File: config.mk
export PLATFORM = ihp-sg13g2
export DESIGN_NAME = hazard_controller
export DESIGN_NICKNAME = d
export VERILOG_FILES = /design/src/rtl/hazard_pkg.sv /design/src/rtl/hazard_controller_forward_select.sv /design/src/rtl/hazard_controller.sv
export SDC_FILE = /design/constraint.sdc
export NUM_CORES = 1
export LEC_CHECK = 0
export BUFFER_PORTS_ARGS = -buffer_cell sg13g2_buf_1
export CAP_MARGIN = 25
export CORE_MARGIN = 20
export CORE_UTILIZATION = 40
export CTS_CLUSTER_SIZE = 4
export DETAILED_ROUTE_END_ITERATION = 16
export GPL_TIMING_DRIVEN = 0
export HOLD_SLACK_MARGIN = 0.03
export PLACE_DENSITY = 0.66
export SLEW_MARGIN = 20
export SYNTH_ARGS = -nofsm -noshare
export SYNTH_HDL_FRONTEND = slang
export SYNTH_SLANG_ARGS = --single-unit
File: constraint.sdc
create_clock -name clk -period 2.1 [get_ports clk]
set_clock_uncertainty 0.1 [all_clocks]
set_input_delay 0.105 -clock clk [delete_from_list [all_inputs] [get_ports clk]]
set_output_delay 0.105 -clock clk [all_outputs]
set_load 0.02 [all_outputs]
File: src/rtl/hazard_pkg.sv
// Shared types and constants for the hazard controller.
package hazard_pkg;

  typedef enum logic [0:0] {
    RUN  = 1'b0,
    HOLD = 1'b1
  } hz_state_t;

  typedef logic [1:0] fwd_sel_t;

  localparam fwd_sel_t FWD_RF = 2'b00;
  localparam fwd_sel_t FWD_W  = 2'b01;
  localparam fwd_sel_t FWD_M  = 2'b10;

  localparam logic [3:0] PC_REG = 4'hF;

endpackage

File: src/rtl/hazard_controller_forward_select.sv
// Operand bypass select for one execute source register.
module forward_select
  import hazard_pkg::*;
(
  input  logic [3:0] ra_e,
  input  logic [3:0] wa3_m,
  input  logic       reg_write_m,
  input  logic [3:0] wa3_w,
  input  logic       reg_write_w,
  output fwd_sel_t   sel
);

  logic not_pc;

  assign not_pc = (ra_e != PC_REG);

  // The younger result in M shadows the one in W.
  always_comb begin
    sel = FWD_RF;
    if (reg_write_m && (wa3_m == ra_e) && not_pc) begin
      sel = FWD_M;
    end else if (reg_write_w && (wa3_w == ra_e) && not_pc) begin
      sel = FWD_W;
    end
  end

endmodule

File: src/rtl/hazard_controller.sv
// Stall, flush and forwarding control around decode and the D/E register.
module hazard_controller
  import hazard_pkg::*;
#(
  parameter int STUCK_CYCLES = 4,
  parameter int CNT_W        = 16
) (
  input  logic             clk,
  input  logic             rst,
  input  logic [3:0]       RA1H,
  input  logic [3:0]       RA2H,
  input  logic [3:0]       RA1E,
  input  logic [3:0]       RA2E,
  input  logic [3:0]       WA3E,
  input  logic             RegWriteE,
  input  logic             MemtoRegE,
  input  logic [3:0]       WA3M,
  input  logic             RegWriteM,
  input  logic [3:0]       WA3W,
  input  logic             RegWriteW,
  input  logic             PCSrcD,
  input  logic             BranchTakenE,
  input  logic             Stuck,
  output logic             StallF,
  output logic             StallD,
  output logic             FlushD,
  output logic             FlushE,
  output logic [1:0]       ForwardAE,
  output logic [1:0]       ForwardBE,
  output logic [CNT_W-1:0] StallCount
);

  localparam int CW = (STUCK_CYCLES > 2) ? $clog2(STUCK_CYCLES) : 1;
  localparam logic [CW-1:0] CNT_LOAD = CW'(STUCK_CYCLES - 2);

  hz_state_t        state_q, state_d;
  logic [CW-1:0]    cnt_q, cnt_d;
  logic             pend_e_q, pend_e_d;
  logic             pend_m_q, pend_m_d;
  logic             pend_w_q, pend_w_d;
  logic [CNT_W-1:0] scnt_q, scnt_d;

  logic     ldstall;
  logic     pending;
  logic     enter;
  logic     busy;
  logic     stall_f;
  logic     stall_d;
  logic     flush_d;
  logic     flush_e;
  fwd_sel_t fwd_a;
  fwd_sel_t fwd_b;

  forward_select u_fwd_a (
    .ra_e        (RA1E),
    .wa3_m       (WA3M),
    .reg_write_m (RegWriteM),
    .wa3_w       (WA3W),
    .reg_write_w (RegWriteW),
    .sel         (fwd_a)
  );

  forward_select u_fwd_b (
    .ra_e        (RA2E),
    .wa3_m       (WA3M),
    .reg_write_m (RegWriteM),
    .wa3_w       (WA3W),
    .reg_write_w (RegWriteW),
    .sel         (fwd_b)
  );

  always_comb begin
    ldstall = MemtoRegE & RegWriteE
            & ((RA1H == WA3E) | (RA2H == WA3E))
            & (state_q == RUN);
    pending = PCSrcD | pend_e_q | pend_m_q;
    enter   = (state_q == RUN) & Stuck & ~ldstall
            & ~BranchTakenE & ~pending;
    busy    = enter | ((state_q == HOLD) & (cnt_q != '0));
    stall_f = ldstall | pending | busy;
    stall_d = ldstall | busy;
    flush_d = pending | pend_w_q | BranchTakenE;
    flush_e = ldstall | BranchTakenE | busy;
  end

  always_comb begin
    state_d = state_q;
    cnt_d   = cnt_q;
    unique case (state_q)
      RUN: begin
        if (enter) begin
          state_d = HOLD;
          cnt_d   = CNT_LOAD;
        end
      end
      HOLD: begin
        // A taken branch squashes the held instruction outright.
        if (BranchTakenE) begin
          state_d = RUN;
          cnt_d   = '0;
        end else if (cnt_q == '0) begin
          state_d = RUN;
        end else begin
          cnt_d = cnt_q - 1'b1;
        end
      end
      default: begin
        state_d = RUN;
        cnt_d   = '0;
      end
    endcase
  end

  always_comb begin
    pend_e_d = PCSrcD & ~flush_e;
    pend_m_d = pend_e_q & ~BranchTakenE;
    pend_w_d = pend_m_q;
    scnt_d   = scnt_q;
    if (stall_d && (scnt_q != '1)) begin
      scnt_d = scnt_q + 1'b1;
    end
  end

  always_ff @(posedge clk) begin
    if (rst) begin
      state_q  <= RUN;
      cnt_q    <= '0;
      pend_e_q <= 1'b0;
      pend_m_q <= 1'b0;
      pend_w_q <= 1'b0;
      scnt_q   <= '0;
    end else begin
      state_q  <= state_d;
      cnt_q    <= cnt_d;
      pend_e_q <= pend_e_d;
      pend_m_q <= pend_m_d;
      pend_w_q <= pend_w_d;
      scnt_q   <= scnt_d;
    end
  end

  // Controls are forced quiet while reset is held.
  always_comb begin
    StallF    = stall_f & ~rst;
    StallD    = stall_d & ~rst;
    FlushD    = flush_d & ~rst;
    FlushE    = flush_e & ~rst;
    ForwardAE = rst ? FWD_RF : fwd_a;
    ForwardBE = rst ? FWD_RF : fwd_b;
  end

  assign StallCount = scnt_q;

endmodule

-- Word level (Yosys, flattened, before mapping)
Cells that the tools add are included.
- register bits: 22
- input bits: 37
- logic and storage cells: 76
- add/subtract/negate cells: 2
- equality and inequality tests: 11
- multiplexer cells: 14
- bitwise gates (word level): 31
- reductions and logical operators: 12
- operators with widths (operator ; count):
    equality test 4 bit ; 6
    adder 16 x 1 -> 16 bit, second input constant ; 1
    != test 16 bit, second input constant ; 1
    bitwise AND 1 bit ; 14
    2-to-1 mux 2 bit ; 7
    bitwise OR 1 bit ; 11
    logical AND 1 bit ; 9
    != test 4 bit, second input constant ; 2
    NOT 1 bit ; 6
    2-to-1 mux 1 bit ; 5
    one-hot mux 2 bit (2 select lines) ; 1
    != test 3 bit, second input constant ; 1
    logical NOT 2 bit ; 1
    != test 2 bit, second input constant ; 1
    one-hot mux 1 bit (2 select lines) ; 1
    AND reduction 2 bit ; 1
    nonzero test 2 bit ; 1
    subtractor 2 x 1 -> 2 bit, second input constant ; 1

-- Logic depth before layout (Yosys ltp)
Gate-level depths: netlist of run 1.
- depth after elaboration: 12
- depth in mapped cells: 7

-- Cells and area by module
Synthesis of run 1 repeated with hierarchy kept, for this count alone.
- cell total of the unflattened synthesis: 197
- area total of the unflattened synthesis: 2955.6 µm²
- by module, submodules not included (module ; times used ; cells an instance ; area each (µm²) ; seq. area each (µm²)):
    hazard_controller ; 1 ; 165 ; 2570.9 ; 1077.8
    forward_select ; 2 ; 16 ; 192.3 ; 0.0

-- Worst setup path after synthesis of run 1
Ideal clock, no wire load.
- kind: flip-flop to flip-flop
- start: register scnt_q[1] (netlist: StallCount[1])
- end: register scnt_q[9] (netlist: StallCount[9])
- arrival: 1.144 ns
- required time: 1.878 ns
- path slack: 0.734 ns
- stages on the path, launching flop included: 7
- period minus slack after synthesis: 1.366 ns
- path through: dfrbpq_1 -> and4_1 -> nand4_1 -> a221oi_1 -> nand4_1 -> xnor2_1 -> nor2b_1
- word-level cells in the longest chain between the ends: 2
- elaborated cells between the ends (all ways): 3
- those cells by class: 1 x add/sub; 1 x eq/ne; 1 x reduce/logical
- ends and longest elaborated chain (what ; line ; RTL):
    start, declared ; hazard_controller.sv:41 ; logic [CNT_W-1:0] scnt_q, scnt_d;
    start signal, assigned ; hazard_controller.sv:138 ; scnt_q <= scnt_d;
    branches (longest 2 deep; another with adder 16 x 1 -> 16 bit) ; n/a ;
Parallel ways; which one is timed is not known.
A chain may end at the register's enable or synchronous reset.

-- Worst setup path in the final report of run 1
- start: input PCSrcD
- end: output StallF
- word-level cells in the longest chain between the ends: 7
- elaborated cells between the ends (all ways): 8
- those cells by class: 8 x bitwise
- ends and longest elaborated chain (what ; line ; RTL):
    start, declared ; hazard_controller.sv:21 ; input logic PCSrcD,
    bitwise OR 1 bit * (2 in a row) ; hazard_controller.sv:76 ; pending = PCSrcD | pend_e_q | pend_m_q;
    NOT 1 bit ; hazard_controller.sv:78 ; & ~BranchTakenE & ~pending;
    bitwise AND 1 bit ; hazard_controller.sv:78 ;
    bitwise OR 1 bit ; hazard_controller.sv:79 ; busy = enter | ((state_q == HOLD) & (cnt_q != '0));
    bitwise OR 1 bit * ; hazard_controller.sv:80 ; stall_f = ldstall | pending | busy;
    bitwise AND 1 bit * ; hazard_controller.sv:144 ; StallF = stall_f & ~rst;
    end, declared ; hazard_controller.sv:24 ; output logic StallF,
Mark *: on every way between the ends. The rest lies on a longest branch, timed or not.

==> results by group, run 1 <==
Status
  – Outcome: complete, no violations

STA
  – Max Clk Rate: 539 MHz
  – Final Slew Violations: 0
  – Final hold violation count: 0
  – RSZ-0062 raised after global routing: no
  – Max-fanout violation count: 0
  – Tmin final: 1860 ps
  – Setup violators final: 0
  – Setup TNS: 0 ps
  – Worst-margin pin slew: 342 ps
  – Slew HR: 86.4%
  – Fin crit share: 88.4%

Setup path
  – Reg2Reg Launch Point: pend_e_q
  – Crit Reg-Reg Endpoint: StallCount[12]
  – Crit Path Max Fanout: 8
  – Critical Path Sink Type: output port
  – Slowest stage delay, CP: 350 ps
  – CP max stage cell: dlygate4sd3_1
  – Startpoint class of the critical path: input pin
  – Critical path type: input pin to output port
  – CP required: 1890 ps
  – Worst-path cell chain: dlygate4sd3_1 > buf_1 > nor4_2 > a22oi_1 > nor2b_1 > buf_1 > buf_1 > a21oi_1 > buf_1
  – CP arrival: 1650 ps
  – R2r setup slk: 530 ps
  – Most used cell, CP: buf_1
  – CP startpoint: PCSrcD
  – R2R cell count: 6
  – CP endpoint: StallF

Synth
  – Gate Count Post-Synth: 180
  – Synth top area share: 40.1%
  – Sequential fraction of the synthesis area: 40.1%
  – Synth Area per Inst: 14.9 µm²
  – Mapped cell area: 2690 µm²
  – Ys Warns: 1
  – Synth unique cells: 29
  – Synth top cells by count: xnor2_1, dfrbpq_1, a21oi_1
  – Most common cell in the netlist: xnor2_1
  – Post-synth top flop: dfrbpq_1
  – Synthesized flop and latch total: 22
  – Top cells by area, synth: dfrbpq_1, xnor2_1, a21oi_1
  – Area leader, netlist: dfrbpq_1

Finish
  – Share of layout cells above drive strength 1: 2.56%
  – # fillers: 375
  – Final nets: 310
  – N_diodes: 0
  – P&R area growth vs syn: 26.7%

Global route
  – Pin count of the biggest net entering global routing: 9
  – First-pass GRT wire length: 9370 µm
  – Congestion Overflow GR: 0
  – Number of global-route vias before repair: 1575
  – Antenna violations before repair: 0
  – Overall global routing resource usage: 5.62%

Placed design
  – Dpl hpwl: 4900 µm
  – GP Congestion: 0.524
  – PortBufs: 60

Clock tree
  – Hold Buf Count CTS: 1
  – # resized after CTS: 0
  – CTS root buffer: buf_4
  – Clock slew at reported path FFs: 40 ps
  – CTS tree: built
  – Clock sink count: 22
  – Postcts setup bufs: 0
  – Clock buffer depth: 2
  – H-tree Lvls: 2
  – Num CTS Buffers: 5
  – Clock Latency Late Sink: 190 ps

Route
  – DR vias: 1470
  – Vias/cell: 5.38
  – Residual DRC count: 0
  – DRT Pass-1 Iters: 4
  – Routed wire per std cell: 21.3 µm
  – Post-route ant nets: 0
  – WL final: 5810 µm
  – Starting DRT DRC Count: 67

Floorplan
  – Row cnt: 20
  – Initial core utilization: 43.6%
  – I/O Pins: 61
  – Die area: 14900 µm²
  – Core ar.: 6170 µm²
  – Die X: 122 µm
  – Tapcells: 0
  – Die height: 122 µm

Hold path
  – Hold WC Path Type: input pin to flop
  – Worst Hold Depth: 3

Pwr
  – Lkg Pwr: 180 nW
  – PwrDens: 250 nW/µm²
  – Worst IR Drop VDD: 0.00219 V
  – Tot Pwr: 0.000851 W

Flow run
  – MaxCap Viol Count: 0
placed cells by master, fill, tap and decap left out, drive strengths merged:
| master | synthesis | final |
|---|---|---|
| dlygate4sd3 | 0 | 1 |
| nand2 | 8 | 8 |
| nor4 | 2 | 2 |
| and4 | 2 | 2 |
| a22oi | 1 | 1 |
| tiehi | 1 | 22 |
| buf | 5 | 74 |
| or2 | 4 | 4 |
| nor2 | 9 | 9 |
| inv | 10 | 12 |
| o21ai | 9 | 9 |
| xor2 | 1 | 1 |
| nor3 | 6 | 6 |
| a21o | 1 | 1 |
| nand3b | 3 | 3 |
| xnor2 | 23 | 23 |
| and3 | 1 | 1 |
| or4 | 1 | 1 |
| a221oi | 1 | 1 |
| nand3 | 13 | 13 |
| nor2b | 12 | 12 |
| mux2 | 2 | 2 |
| nand2b | 1 | 1 |
| and2 | 4 | 4 |
| or3 | 5 | 5 |
| a21oi | 18 | 18 |
| nand4 | 15 | 15 |
| dfrbpq | 22 | 22 |
how the worst min path moves through the flow:
stage          startpoint       end  slack, ps
4_1_cts               rst  pend_m_q         60
3_5_place_dp     pend_m_q  pend_w_q        190
5_1_grt               rst  pend_m_q        100
6_report              rst  pend_m_q         70
2_1_floorplan      PCSrcD  pend_e_q        100
3_3_place_gp     pend_m_q  pend_w_q        180
cells by family (layout without fill, tap and decap cells):
kind of cell              Yosys count  count (layout)  share of synthesized area (%)
and+or+nand+nor                    86              86                           31.4
AOI/OAI and AO/OA                  30              30                           10.5
xor gates and xnor gates           24              24                           13.0
DFF                                22              22                           40.1
buffers and inverters              15              87                           3.38
muxes                               2               2                           1.35
other                               1              22                          0.270
where the power goes:
part / internal (W) / switching [W]
Clock: 0.0000906 / 0.0000921
Sequential: 0.000571 / 0.00000299
Combinational: 0.0000393 / 0.0000551
per-layer routing:
metal	up-vias	routed length [µm]	GRT usage, %
Metal1	816	-	-
Metal2	635	2940	13.4
Metal3	19	2780	9.55
Metal4	0	90	0
Metal5	-	0	0
critical path: cells and delay by family:
family / cells / cell delay, ps
compound gates: 2 / 300
buf+inv: 5 / 880
simple gates: 2 / 360
flip-flops by register name, summed over array words and instances, names as in the netlist:
signal / cells
StallCount: 16
pend_e_q: 1
pend_m_q: 1
pend_w_q: 1
cnt_q: 2
state_q: 1
stage by stage:
step                      setup slack [ps]  hold slack, ps  std cells  utilization [%]  cell area, µm²
final                                  244            66.7        273             55.2            3400
after detailed placement               523             185        265             53.6            3300
after floorplan                        734            95.5        201                -            2840
after global routing                   158            99.8        273             55.2            3400
after global placement                 526             182        261             53.1            3270
after CTS                              244            60.6        273             55.2            3400
final cells by class:
| type | instances | area, µm² | area share [%] |
|---|---|---|---|
| Multi-Input combinational cell | 142 | 1510 | 44.4 |
| Clock inverter | 2 | 10.9 | 0.320 |
| Inverter | 10 | 54.4 | 1.60 |
| Sequential cell | 22 | 1080 | 31.7 |
| Clock buffer | 5 | 72.6 | 2.13 |
| Buffer | 5 | 36.3 | 1.07 |
| Tie cell | 22 | 160 | 4.69 |
| Timing Repair Buffer | 65 | 481 | 14.1 |
(Power assumes the default switching activity.)
==> run 2: changes to the inputs <==
--- a/config.mk
+++ b/config.mk
@@ -7,6 +7,7 @@
 export LEC_CHECK = 0
 export BUFFER_PORTS_ARGS = -buffer_cell sg13g2_buf_1
 export CAP_MARGIN = 25
+export CORE_ASPECT_RATIO = 1.25
 export CORE_MARGIN = 20
 export CORE_UTILIZATION = 40
 export CTS_CLUSTER_SIZE = 4
==> results by group, run 2 (synthesis gave the netlist of run 1 again) <==
Status
  – Outcome: complete, no violations

Setup path
  – Crit Reg-Reg Endpoint: StallCount[12]
  – CP endpoint: StallF
  – Worst path depth: 9
  – Startpoint class of the critical path: input pin
  – WP buf/inv: 5
  – CP max stage cell: dlygate4sd3_1
  – Worst-path cell chain: dlygate4sd3_1 > buf_1 > nor4_2 > a22oi_1 > nor2b_1 > buf_1 > buf_1 > a21oi_1 > buf_1
  – R2R cell count: 6
  – Slowest stage delay, CP: 360 ps
  – Critical path type: input pin to output port
  – Reg2Reg Launch Point: pend_e_q
  – CP startpoint: PCSrcD
  – Most used cell, CP: buf_1
  – Crit Path Max Fanout: 8
  – CP required: 1890 ps
  – Critical Path Sink Type: output port
  – Delay-heaviest family, CP: buffers and inverters
  – R2r setup slk: 590 ps
  – CP arrival: 1590 ps

Route
  – DRT Pass-1 Iters: 4
  – Routed wire per std cell: 21.2 µm
  – Vias/cell: 5.29
  – Starting DRT DRC Count: 42
  – WL final: 5780 µm
  – Post-route ant nets: 0
  – Residual DRC count: 0
  – DR vias: 1445

Clock tree
  – Clock sink count: 22
  – CTS root buffer: buf_4
  – Clock buffer depth: 2
  – H-tree Lvls: 2
  – Clock slew at reported path FFs: 40 ps
  – Clock Latency Late Sink: 190 ps
  – CTS tree: built
  – Num CTS Buffers: 5
  – # resized after CTS: 0

Placed design
  – Cell Area, Placed: 3300 µm²
  – PortBufs: 60
  – GP Congestion: 0.562
  – Dpl hpwl: 4890 µm
  – Dpl ws: 551 ps

Pwr
  – Clock power share: 21.4%
  – Switching part of the total power: 17.5%
  – Internal power: 0.000701 W
  – Tot Pwr: 0.000850 W
  – PwrDens: 250 nW/µm²
  – Register share of total power: 67.5%
  – Logic pwr share: 11.1%
  – Lkg Pwr: 190 nW
  – Worst IR Drop VDD: 0.00387 V
  – Net switching power: 0.000149 W

Global route
  – Number of global-route vias before repair: 1434
  – Antenna violations before repair: 0
  – Pin count of the biggest net entering global routing: 9
  – Congestion Overflow GR: 0
  – First-pass GRT wire length: 8980 µm
  – Overall global routing resource usage: 5.54%

Finish
  – Most frequent cells in the layout: buf_1, xnor2_1, dfrbpq_1, tiehi, a21oi_1
  – Max reg flops: 16
  – Cell area after layout: 3400 µm²
  – Most common cell after layout, fill and taps aside: buf_1
  – # fillers: 385
  – N_diodes: 0
  – P&R area growth vs syn: 26.7%
  – Final nets: 310
  – Share of layout cells above drive strength 1: 2.56%

Hold path
  – Hold WC Path Type: input pin to flop

STA
  – Final hold violation count: 0
  – Tmin final: 1790 ps
  – Max-fanout violation count: 0
  – RSZ-0062 raised after global routing: no
  – Worst-margin pin slew: 312 ps
  – Min Hold Slack: 75.9 ps
  – Setup violators final: 0
  – Fin crit share: 85.4%
  – Post-route worst setup slack: 306 ps
  – Setup TNS: 0 ps
  – Slew HR: 87.5%
  – Max Clk Rate: 557 MHz
  – Final Slew Violations: 0

Floorplan
  – Die X: 113 µm
  – Core ar.: 6340 µm²
  – I/O Pins: 61
  – Initial core utilization: 42.4%
  – Die area: 14900 µm²
  – Row cnt: 23
  – Tapcells: 0
  – Die height: 132 µm

Flow run
  – MaxCap Viol Count: 0
[run 2: cell counts in the layout (fill, tap and decap cells not counted)]
Identical to the previous run, type by type.
[run 2: worst reg2reg max path, stage delays in order (launching register included)]
cell,delay [ps]
dfrbpq_1,200
nor4_2,170
a22oi_1,180
a221oi_1,340
nand2_2,170
or3_1,170
a21oi_1,70
[run 2: power by group through the flow]
stage / logic (W) / registers (W) / clock network, W
3_3_place_gp: 0.0000898 / 0.000581 / 0
4_1_cts: 0.0000945 / 0.000574 / 0.000188
3_5_place_dp: 0.0000930 / 0.000581 / 0
5_1_grt: 0.000106 / 0.000573 / 0.000207
2_1_floorplan: 0.0000515 / 0.000581 / 0
6_report: 0.0000940 / 0.000574 / 0.000182
[run 2: timing repair]
action	in CTS	in global routing
hold buffers	1	0
setup buffers	0	0
hold endpoints to repair	1	0
[run 2: per-layer routing]
layer	track usage (%)	up-vias	wire (µm)
Metal3	9.27	21	2760
Metal1	-	814	-
Metal2	13.3	610	2920
Metal4	0	0	100
Metal5	0	-	0
[run 2: area by class of cell]
class	count	area, µm²	area share, %
Tie cell	22	160	4.69
Timing Repair Buffer	65	481	14.1
Multi-Input combinational cell	142	1510	44.4
Buffer	5	36.3	1.07
Clock inverter	2	10.9	0.320
Clock buffer	5	72.6	2.13
Inverter	10	54.4	1.60
Sequential cell	22	1080	31.7
[run 2: worst min-delay path by stage]
stage,from,to,slack [ps],depth (start not counted)
2_1_floorplan,PCSrcD,pend_e_q,100,1
3_3_place_gp,pend_m_q,pend_w_q,190,1
3_5_place_dp,pend_e_q,pend_m_q,190,1
4_1_cts,rst,pend_m_q,80,3
5_1_grt,rst,pend_m_q,90,3
6_report,rst,pend_m_q,80,3
[run 2: per-stage QoR]
stage               util (%)  cells
floorplan                  -    201
global placement        51.6    261
detailed placement      52.1    265
CTS                     53.7    273
global route            53.7    273
finish                  53.7    273
==> run 3: changes to the inputs <==
--- a/config.mk
+++ b/config.mk
@@ -14,6 +14,7 @@
 export DETAILED_ROUTE_END_ITERATION = 16
 export GPL_TIMING_DRIVEN = 0
 export HOLD_SLACK_MARGIN = 0.03
+export MAX_ROUTING_LAYER = Metal4
 export PLACE_DENSITY = 0.66
 export SLEW_MARGIN = 20
 export SYNTH_ARGS = -nofsm -noshare
==> results by group, run 3 (synthesis gave the netlist of run 1 again) <==
Floorplan
  – Die X: 113 µm
  – Initial core utilization: 42.4%
  – Core ar.: 6340 µm²
  – Tapcells: 0
  – Row cnt: 23
  – Die height: 132 µm
  – I/O Pins: 61
  – Die area: 14900 µm²

STA
  – RSZ-0062 raised after global routing: no
  – Fin crit share: 84.9%
  – Slew HR: 87.5%
  – Setup violators final: 0
  – Max-fanout violation count: 0
  – Tmin final: 1780 ps
  – Final Slew Violations: 0
  – Setup TNS: 0 ps
  – Final hold violation count: 0
  – Worst-margin pin slew: 312 ps
  – Post-route worst setup slack: 317 ps
  – Max Clk Rate: 561 MHz
  – Min Hold Slack: 77.6 ps

Route
  – Routed wire per std cell: 21.1 µm
  – Residual DRC count: 0
  – WL final: 5750 µm
  – Metal4 wire len: 108 µm
  – DRT Pass-1 Iters: 4
  – DR vias: 1432
  – Metal2 wire length: 2890 µm
  – Routed wl Metal3: 2760 µm
  – Post-route ant nets: 0
  – Vias/cell: 5.25
  – Starting DRT DRC Count: 59

Setup path
  – Critical path type: input pin to output port
  – R2R cell count: 6
  – R2r setup slk: 590 ps
  – Critical Path Sink Type: output port
  – Reg2Reg Launch Point: pend_e_q
  – Crit Reg-Reg Endpoint: StallCount[12]
  – CP arrival: 1580 ps
  – Crit Path Max Fanout: 8
  – CP required: 1890 ps
  – Startpoint class of the critical path: input pin

Finish
  – P&R area growth vs syn: 26.7%
  – Final core occ: 53.7%
  – Most common cell after layout, fill and taps aside: buf_1
  – Most frequent cells in the layout: buf_1, xnor2_1, dfrbpq_1, tiehi, a21oi_1
  – Cell area after layout: 3400 µm²
  – N_diodes: 0
  – # fillers: 385
  – Final nets: 310
  – Max reg flops: 16
  – Share of layout cells above drive strength 1: 2.56%

Global route
  – Overall global routing resource usage: 7.64%
  – Number of global-route vias before repair: 1440
  – Antenna violations before repair: 0
  – First-pass GRT wire length: 9000 µm
  – Congestion Overflow GR: 0
  – Pin count of the biggest net entering global routing: 9

Clock tree
  – Hold Buf Count CTS: 1
  – Clock buffer depth: 2
  – Clock Latency Late Sink: 190 ps
  – # resized after CTS: 0
  – CTS tree: built
  – H-tree Lvls: 2
  – Postcts setup bufs: 0
  – Clock slew at reported path FFs: 40 ps
  – CTS root buffer: buf_4
  – Num CTS Buffers: 5
  – Clock sink count: 22

Pwr
  – Worst IR Drop VDD: 0.00386 V
  – Lkg Pwr: 190 nW
  – PwrDens: 249 nW/µm²

Placed design
  – Dpl hpwl: 4890 µm
  – GP Congestion: 0.701
  – PortBufs: 60
  – Dpl ws: 551 ps
  – Cell Area, Placed: 3300 µm²

Hold path
  – Hold WC Path Type: input pin to flop
  – Hold EP: pend_m_q
  – Worst Hold Depth: 3
  – Min-Delay Startpoint: rst

Status
  – Outcome: complete, no violations

Flow run
  – MaxCap Viol Count: 0
-- run 3: cell counts in the layout (fill, tap and decap cells not counted) --
Identical to the previous run, type by type.
-- run 3: layout make-up --
type / instances / area (µm²) / share of cell area (%)
clock inverters: 2 / 10.9 / 0.320
multi-input cells: 142 / 1510 / 44.4
inverters: 10 / 54.4 / 1.60
repair buffers: 65 / 481 / 14.1
tie cells: 22 / 160 / 4.69
flip-flops and latches: 22 / 1080 / 31.7
clock buffers: 5 / 72.6 / 2.13
plain buffers: 5 / 36.3 / 1.07
-- run 3: power breakdown --
part / total, W / internal (W) / switching, W
logic: 0.0000938 / 0.0000393 / 0.0000545
registers: 0.000574 / 0.000571 / 0.00000285
clock network: 0.000180 / 0.0000905 / 0.0000895
-- run 3: per-layer routing --
metal	global-route usage (%)	share of wire, %
Metal5	-	0
Metal4	0	1.9
Metal3	9.27	48
Metal2	13.2	50
-- run 3: stage by stage --
stage / std cells / total power, W
3_5_place_dp: 265 / 0.000674
5_1_grt: 273 / 0.000885
2_1_floorplan: 201 / 0.000633
3_3_place_gp: 261 / 0.000671
6_report: 273 / 0.000848
4_1_cts: 273 / 0.000857
-- run 3: worst max-delay path by stage --
stage,cells past startpoint,slack (ps),endpoint,start
5_1_grt,9,230,FlushE,PCSrcD
6_report,9,320,StallF,PCSrcD
3_3_place_gp,7,550,StallCount[12],BranchTakenE
4_1_cts,9,310,FlushE,PCSrcD
3_5_place_dp,7,550,StallCount[12],BranchTakenE
2_1_floorplan,6,730,StallCount[9],StallCount[1]
-- run 3: critical path, cell delays in order --
cell and delay [ps]:
dlygate4sd3_1 360, buf_1 90, nor4_2 180, a22oi_1 180
nor2b_1 160, buf_1 110, buf_1 160, a21oi_1 100
buf_1 140
